`config.mk`:
```
export PLATFORM = asap7
export DESIGN_NAME = requant_high_mult_flat
export DESIGN_NICKNAME = d
export VERILOG_FILES = /design/src/rtl/nnacc_requant_pkg.sv /design/src/rtl/requant_high_mult_if.sv /design/src/rtl/mult32x32_s.sv /design/src/rtl/requant_high_mult.sv /design/src/flat_wrapper.sv
export SDC_FILE = /design/constraint.sdc
export NUM_CORES = 2
export LEC_CHECK = 0
export CAP_MARGIN = 40
export CORE_MARGIN = 2
export CORE_UTILIZATION = 40
export CORNER = BC
export CTS_CLUSTER_SIZE = 14
export DETAILED_ROUTE_END_ITERATION = 12
export DONT_BUFFER_PORTS = 1
export PLACE_DENSITY = 0.57
export SKIP_CTS_REPAIR_TIMING = 1
export SLEW_MARGIN = 5
export SYNTH_ARGS = -nofsm -noshare
export SYNTH_HDL_FRONTEND = slang
export SYNTH_HIERARCHICAL = 1
export SYNTH_MINIMUM_KEEP_SIZE = 0
export SYNTH_SLANG_ARGS = --single-unit
```
`constraint.sdc`:
```
# times in ps, capacitances in fF
create_clock -name clk -period 1230 [get_ports clk]
set_input_delay 369 -clock clk [delete_from_list [all_inputs] [get_ports clk]]
set_output_delay 369 -clock clk [all_outputs]
set_load 0.5 [all_outputs]
```
`src/rtl/nnacc_requant_pkg.sv`:
```
// Shared requantization constants, stage payload types and shift-split helpers.
package nnacc_requant_pkg;

  localparam int unsigned DATA_W  = 32;
  localparam int unsigned PROD_W  = 64;
  localparam int unsigned EXP_W   = 6;
  localparam int unsigned SHAMT_W = 5;

  localparam logic [DATA_W-1:0] INT32_MIN = 32'h8000_0000;
  localparam logic [DATA_W-1:0] INT32_MAX = 32'h7FFF_FFFF;

  // Rounding nudges: +2^30 and 1-2^30.
  localparam logic signed [PROD_W-1:0] NUDGE_POS  = 64'sh0000_0000_4000_0000;
  localparam logic signed [PROD_W-1:0] NUDGE_NEG  = 64'shFFFF_FFFF_C000_0001;
  // 2^31-1, added to negative sums so the arithmetic shift truncates toward zero.
  localparam logic signed [PROD_W-1:0] TRUNC_BIAS = 64'sh0000_0000_7FFF_FFFF;

  typedef struct packed {
    logic [DATA_W-1:0] a;
    logic [DATA_W-1:0] mult;
    logic [EXP_W-1:0]  exp;
    logic              last;
  } s1_payload_t;

  typedef struct packed {
    logic [EXP_W-1:0] exp;
    logic             last;
    logic             sat;
    logic             neg;
  } s2_payload_t;

  // Left part of a signed shift: max(shift, 0).
  function automatic logic [SHAMT_W-1:0] shift_left_amt(input logic [EXP_W-1:0] sh);
    return sh[EXP_W-1] ? SHAMT_W'(0) : sh[SHAMT_W-1:0];
  endfunction

  // Right part of a signed shift: max(-shift, 0), with -32 clamped to 31.
  function automatic logic [EXP_W-1:0] shift_right_amt(input logic [EXP_W-1:0] sh);
    logic [EXP_W-1:0] mag;
    mag = -sh;
    if (!sh[EXP_W-1]) return EXP_W'(0);
    if (mag[EXP_W-1]) return EXP_W'(31);
    return mag;
  endfunction

endpackage

```
`src/rtl/requant_high_mult_if.sv`:
```
// Valid/ready stream bundle for requant_high_mult.
//   slave : DUT view (beats in, results out)
//   master: producer/consumer view
interface requant_high_mult_if;
  import nnacc_requant_pkg::*;

  logic              in_valid;
  logic              in_ready;
  logic [DATA_W-1:0] acc_in;
  logic [DATA_W-1:0] mult_in;
  logic [EXP_W-1:0]  shift_in;
  logic              last_in;
  logic              out_valid;
  logic              out_ready;
  logic [DATA_W-1:0] q_out;
  logic [EXP_W-1:0]  exp_out;
  logic              last_out;

  modport slave (
    input  in_valid, acc_in, mult_in, shift_in, last_in, out_ready,
    output in_ready, out_valid, q_out, exp_out, last_out
  );

  modport master (
    output in_valid, acc_in, mult_in, shift_in, last_in, out_ready,
    input  in_ready, out_valid, q_out, exp_out, last_out
  );
endinterface

```
`src/rtl/mult32x32_s.sv`:
```
// Registered 32x32 signed multiply with load enable.
//   clk, rst_n : clock, synchronous active-low reset
//   en         : capture a*b this cycle
//   a, b       : signed operands
//   p          : registered signed 64-bit product
module mult32x32_s
  import nnacc_requant_pkg::*;
(
  input  logic                     clk,
  input  logic                     rst_n,
  input  logic                     en,
  input  logic signed [DATA_W-1:0] a,
  input  logic signed [DATA_W-1:0] b,
  output logic signed [PROD_W-1:0] p
);

  always_ff @(posedge clk) begin
    if (!rst_n)  p <= '0;
    else if (en) p <= PROD_W'(a) * PROD_W'(b);
  end

endmodule

```
`src/rtl/requant_high_mult.sv`:
```
// Pipelined saturating rounding doubling-high multiply for requantization.
//   clk, rst_n : clock, synchronous active-low reset
//   bus        : stream slave; acc/mult/shift/last in, q/exp/last out,
//                valid/ready on both sides
// S1 applies the left shift, S2 multiplies, S3 rounds to the high word.
module requant_high_mult
  import nnacc_requant_pkg::*;
#(
  parameter int unsigned PIPE_STAGES = 3
) (
  input  logic              clk,
  input  logic              rst_n,
  requant_high_mult_if.slave bus
);

  // Stage valid bits: [0]=S1, [1]=S2, [2]=S3 (output register).
  logic [PIPE_STAGES-1:0] vld;
  logic adv1_c, adv2_c, adv3_c, mult_en_c;

  s1_payload_t              s1_q;
  s2_payload_t              s2_q;
  logic signed [PROD_W-1:0] s2_prod;
  logic signed [PROD_W-1:0] sum_c;
  logic signed [PROD_W-1:0] biased_c;
  logic [DATA_W-1:0]        q_c;
  logic                     unused_bits_c;

  // A stage may load when it is empty or its contents move on this cycle.
  assign adv3_c       = !vld[2] || bus.out_ready;
  assign adv2_c       = !vld[1] || adv3_c;
  assign adv1_c       = !vld[0] || adv2_c;
  assign bus.in_ready = adv1_c;
  assign bus.out_valid = vld[2];
  assign mult_en_c    = adv2_c && vld[0];

  // Stage occupancy.
  always_ff @(posedge clk) begin
    if (!rst_n) begin
      vld <= '0;
    end else begin
      if (adv1_c) vld[0] <= bus.in_valid;
      if (adv2_c) vld[1] <= vld[0];
      if (adv3_c) vld[2] <= vld[1];
    end
  end

  // S1: left shift (modulo 2^32) and exponent split.
  always_ff @(posedge clk) begin
    if (!rst_n) begin
      s1_q <= '0;
    end else if (adv1_c && bus.in_valid) begin
      s1_q.a    <= bus.acc_in << shift_left_amt(bus.shift_in);
      s1_q.mult <= bus.mult_in;
      s1_q.exp  <= shift_right_amt(bus.shift_in);
      s1_q.last <= bus.last_in;
    end
  end

  // S2: product in the sub-module, flags and sideband alongside.
  mult32x32_s u_mult (
    .clk   (clk),
    .rst_n (rst_n),
    .en    (mult_en_c),
    .a     (s1_q.a),
    .b     (s1_q.mult),
    .p     (s2_prod)
  );

  always_ff @(posedge clk) begin
    if (!rst_n) begin
      s2_q <= '0;
    end else if (mult_en_c) begin
      s2_q.exp  <= s1_q.exp;
      s2_q.last <= s1_q.last;
      s2_q.sat  <= (s1_q.a == INT32_MIN) && (s1_q.mult == INT32_MIN);
      s2_q.neg  <= s1_q.a[DATA_W-1] ^ s1_q.mult[DATA_W-1];
    end
  end

  // S3: nudge, divide by 2^31 truncating toward zero, saturate the one overflow.
  always_comb begin
    sum_c    = s2_prod + (s2_q.neg ? NUDGE_NEG : NUDGE_POS);
    biased_c = sum_c[PROD_W-1] ? (sum_c + TRUNC_BIAS) : sum_c;
    q_c      = s2_q.sat ? INT32_MAX : biased_c[DATA_W+30:DATA_W-1];
  end

  assign unused_bits_c = ^{biased_c[PROD_W-1], biased_c[DATA_W-2:0]};

  // Output register; holds while stalled.
  always_ff @(posedge clk) begin
    if (!rst_n) begin
      bus.q_out    <= '0;
      bus.exp_out  <= '0;
      bus.last_out <= 1'b0;
    end else if (adv3_c && vld[1]) begin
      bus.q_out    <= q_c;
      bus.exp_out  <= s2_q.exp;
      bus.last_out <= s2_q.last;
    end
  end

endmodule

```
`src/flat_wrapper.sv`:
```
// flat-port wrapper written by rule: the top's interface ports become plain ports
module requant_high_mult_flat import nnacc_requant_pkg::*;
#(
  parameter int unsigned PIPE_STAGES = 3
)
  (clk, rst_n, bus_in_valid, bus_acc_in, bus_mult_in, bus_shift_in, bus_last_in, bus_out_ready, bus_in_ready, bus_out_valid, bus_q_out, bus_exp_out, bus_last_out);
  requant_high_mult_if bus_i ();
  input  logic clk;
  input  logic rst_n;
  input wire logic [$bits(bus_i.in_valid)-1:0] bus_in_valid;
  input wire logic [$bits(bus_i.acc_in)-1:0] bus_acc_in;
  input wire logic [$bits(bus_i.mult_in)-1:0] bus_mult_in;
  input wire logic [$bits(bus_i.shift_in)-1:0] bus_shift_in;
  input wire logic [$bits(bus_i.last_in)-1:0] bus_last_in;
  input wire logic [$bits(bus_i.out_ready)-1:0] bus_out_ready;
  output wire logic [$bits(bus_i.in_ready)-1:0] bus_in_ready;
  output wire logic [$bits(bus_i.out_valid)-1:0] bus_out_valid;
  output wire logic [$bits(bus_i.q_out)-1:0] bus_q_out;
  output wire logic [$bits(bus_i.exp_out)-1:0] bus_exp_out;
  output wire logic [$bits(bus_i.last_out)-1:0] bus_last_out;
  assign bus_i.in_valid = bus_in_valid;
  assign bus_i.acc_in = bus_acc_in;
  assign bus_i.mult_in = bus_mult_in;
  assign bus_i.shift_in = bus_shift_in;
  assign bus_i.last_in = bus_last_in;
  assign bus_i.out_ready = bus_out_ready;
  assign bus_in_ready = bus_i.in_ready;
  assign bus_out_valid = bus_i.out_valid;
  assign bus_q_out = bus_i.q_out;
  assign bus_exp_out = bus_i.exp_out;
  assign bus_last_out = bus_i.last_out;
  requant_high_mult #(.PIPE_STAGES(PIPE_STAGES)) u_core (.clk(clk), .rst_n(rst_n), .bus(bus_i));
endmodule
```
==> impl_metrics.env <==
export IMPL_wirelength_um=17980
export IMPL_via_per_inst=7.224
export IMPL_irDropWorstVdd_uv=3131
export IMPL_crit_required_ps=1272
export IMPL_cts_made_buffers=17
export IMPL_arrival_ps=973
export IMPL_setup_viol=0
export IMPL_ys_top_cells_by_area="FAx1, AND2x2, INVx1"
export IMPL_grt_pass1_wl_um=27750
export IMPL_gp_congestion=0.6180
export IMPL_fmax_mhz=1074
export IMPL_remaining_drc_errors=0
export IMPL_die_width_um=46.64
export IMPL_r2r_slack_ps=299
export IMPL_cap_violations=0
export IMPL_die_area_um2=2175
export IMPL_clk_pin_slew_ps=13
export IMPL_p_comb_frac=0.836
export IMPL_ctsLongestPathBuffers=2
export IMPL_synth_warning_count=34
export IMPL_num_vias=51026
export IMPL_cts_sinks=183
export IMPL_p_per_area_nw_per_um2=5157
export IMPL_synth_yosys_seq_area_share=0.07338
export IMPL_yosys_area_top_type="FAx1"
export IMPL_mostFrequentLayoutCell="INVx1"
export IMPL_path_max_fanout=37
export IMPL_p_int_mw=1.853
export IMPL_synth_top_area_share=0.2852
export IMPL_ant_nets=0
export IMPL_nFillCells=9421
export IMPL_hold_viol=0
export IMPL_regArea_um2=53.38
export IMPL_grt_pass1_vias=49405
export IMPL_mappedNetlistArea_um2=727.2
export IMPL_synth_seq_cells=183
export IMPL_fin_crit_sh=0.7570
export IMPL_grt_max_degree=175
export IMPL_rsz0062_at_grt="false"
export IMPL_critPathMostFrequentCell="INVx1"
export IMPL_first_iter_violations=1299
export IMPL_avgSynthCellArea_um2=0.1047
export IMPL_coreArea_um2=1804
export IMPL_wl_per_cell_um=2.545
export IMPL_path_class="flop to flop"
export IMPL_worst_pin_slew_ps=340.0
export IMPL_diodes=0
export IMPL_finalPower_mw=3.756
export IMPL_row_count=157
export IMPL_nets=7749
export IMPL_track_usage=0.1003
export IMPL_power_switching_mw=1.903
export IMPL_p_leak_nw=572.4
export IMPL_area_growth_pct=0.1444
export IMPL_layout_min_cycle_time_ps=931.1
export IMPL_gr_total_overflow=0
export IMPL_max_stage_delay_ps=103
export IMPL_synthCells=6946
export IMPL_finalInstanceArea_um2=728.2
export IMPL_slew_headroom=-0.06236
export IMPL_initial_core_util=0.4031
export IMPL_cp_end_kind="flop"
export IMPL_yosys_most_used_dff="DFFHQNx1"
export IMPL_p_seq_frac=0.076
export IMPL_hp_class="flop to flop"
export IMPL_firstDrtPassIters=4
export IMPL_p_clk_frac=0.088
export IMPL_violations="slew limit"
export IMPL_multi_input_area_um2=553.6
export IMPL_layout_common_cells="INVx1, AND2x2, FAx1"
export IMPL_hpwl_um=14570
export IMPL_synth_cell_types=53
export IMPL_slew_violations=29
export IMPL_cts_root_buffer="BUFx16f"
export IMPL_cts_htree_levels=4
export IMPL_startpoint_type="flop"
export IMPL_io_buffer_count=0
export IMPL_drive_above_1_share=0.3333
export IMPL_syn_nets=8037
export IMPL_async_flop_share=0
export IMPL_final_setup_skew_ps=19.51
export IMPL_place_area_um2=717.0
export IMPL_cts_tree="done"
export IMPL_p_sw_frac=0.5066
export IMPL_io_pins=116
export IMPL_status="finished with violations"
export IMPL_die_h_um=46.64
export IMPL_slowest_stage="FAx1"
export IMPL_clk_latency_ps=65
export IMPL_setup_tns_ps=0
[layer usage]
layer / track usage / routed length [um] / up-vias
M7: 0.001143 / 31 / -
M6: 0 / 3 / 15
M5: 0.02101 / 632 / 27
M4: 0.02608 / 1880 / 345
M3: 0.2075 / 8982 / 3085
M2: 0.2320 / 6449 / 30051
M1: - / - / 17503
[Yosys cell counts (3+ instances only)]
cell	number
MAJx2	106
NOR2x1	107
BUFx3	16
XOR2x1	6
AO32x1	32
AOI211x1	13
AND4x2	4
NAND3x1	11
AO22x1	21
AO21x1	195
AND3x1	171
AND5x1	39
XOR2x2	171
AOI21x1	24
AOI221x1	6
OR5x1	12
AND2x2	1113
OAI22x1	15
XNOR2x1	11
OAI21x1	47
XNOR2x2	261
FAx1	1016
OA211x2	149
AO211x2	6
AO221x1	15
OR3x1	58
OA31x2	4
NAND2x1	274
OR2x2	101
AND4x1	52
DFFHQNx1	183
AND5x2	3
OA21x2	171
BUFx6f	3
OR4x1	30
BUFx4f	3
NOR3x1	13
BUFx2	363
INVx1	2093
AO31x2	4
OA22x2	7
AOI22x1	4
[cells by family (layout without fill, tap and decap cells)]
kind of cell | after synthesis | in the layout | synth area share
buf+inv | 2478 | 2202 | 0.1653
simple gates | 1994 | 1994 | 0.2474
fa+ha+maj | 1122 | 1122 | 0.3043
compound gates | 719 | 719 | 0.1102
xor+xnor | 449 | 449 | 0.09937
flops | 183 | 183 | 0.07338
other cells | 1 | 1 | 0.00006015
[final cells by class]
type,instances,area share
multi-input cells,4284,0.7602
inverters,2093,0.1257
flip-flops and latches,183,0.07330
well taps,393,0.01574
clock buffers,23,0.01221
repair buffers,78,0.01073
clock inverters,8,0.002062
tie cells,1,0.00006006
[worst max-delay path, delay by kind of cell, from the launching register on]
family	cells	cell delay, ps
xor gates and xnor gates	3	124
buffers and inverters	7	166
and+or+nand+nor	6	132
AOI/OAI and AO/OA	6	122
adders and majority gates	6	305
DFF	1	38
[final timing paths]
path | startpoint | endpoint | depth (start not counted)
max | u_core/s1_q[13] | u_core/u_mult/p[63] | 28
min | u_core/bus.q_out[6] | u_core/bus.q_out[6] | 1
max reg2reg | u_core/s1_q[13] | u_core/u_mult/p[63] | 28
min reg2reg | u_core/bus.q_out[6] | u_core/bus.q_out[6] | 1
[flip-flops by register name (all words and copies together), names as in the netlist]
register and count:
u_core/vld 3, u_core/bus.q_out 32, u_core/bus.exp_out 5, u_core/u_mult/p 64
u_core/s2_q 8, u_core/bus.last_out 1, u_core/s1_q 70
[power groups by stage]
stage / Combinational, mW / Clock, mW / Sequential, mW
floorplan: 2.82 / 0 / 0.287
global placement: 3.12 / 0 / 0.291
detailed placement: 3.14 / 0 / 0.291
CTS: 3.14 / 0.336 / 0.284
global route: 3.29 / 0.343 / 0.285
finish: 3.14 / 0.332 / 0.284
[metrics by stage]
stage	cells	hold slack [ps]	utilization	setup WS [ps]
floorplan	6946	40.79	-	351.6
global placement	7027	42.74	0.3972	268.3
detailed placement	7029	42.63	0.3975	302.8
CTS	7060	43.37	0.4032	288.2
global route	7063	44.93	0.4037	260.7
finish	7063	43.15	0.4037	298.9
(Power assumes the default switching activity.)
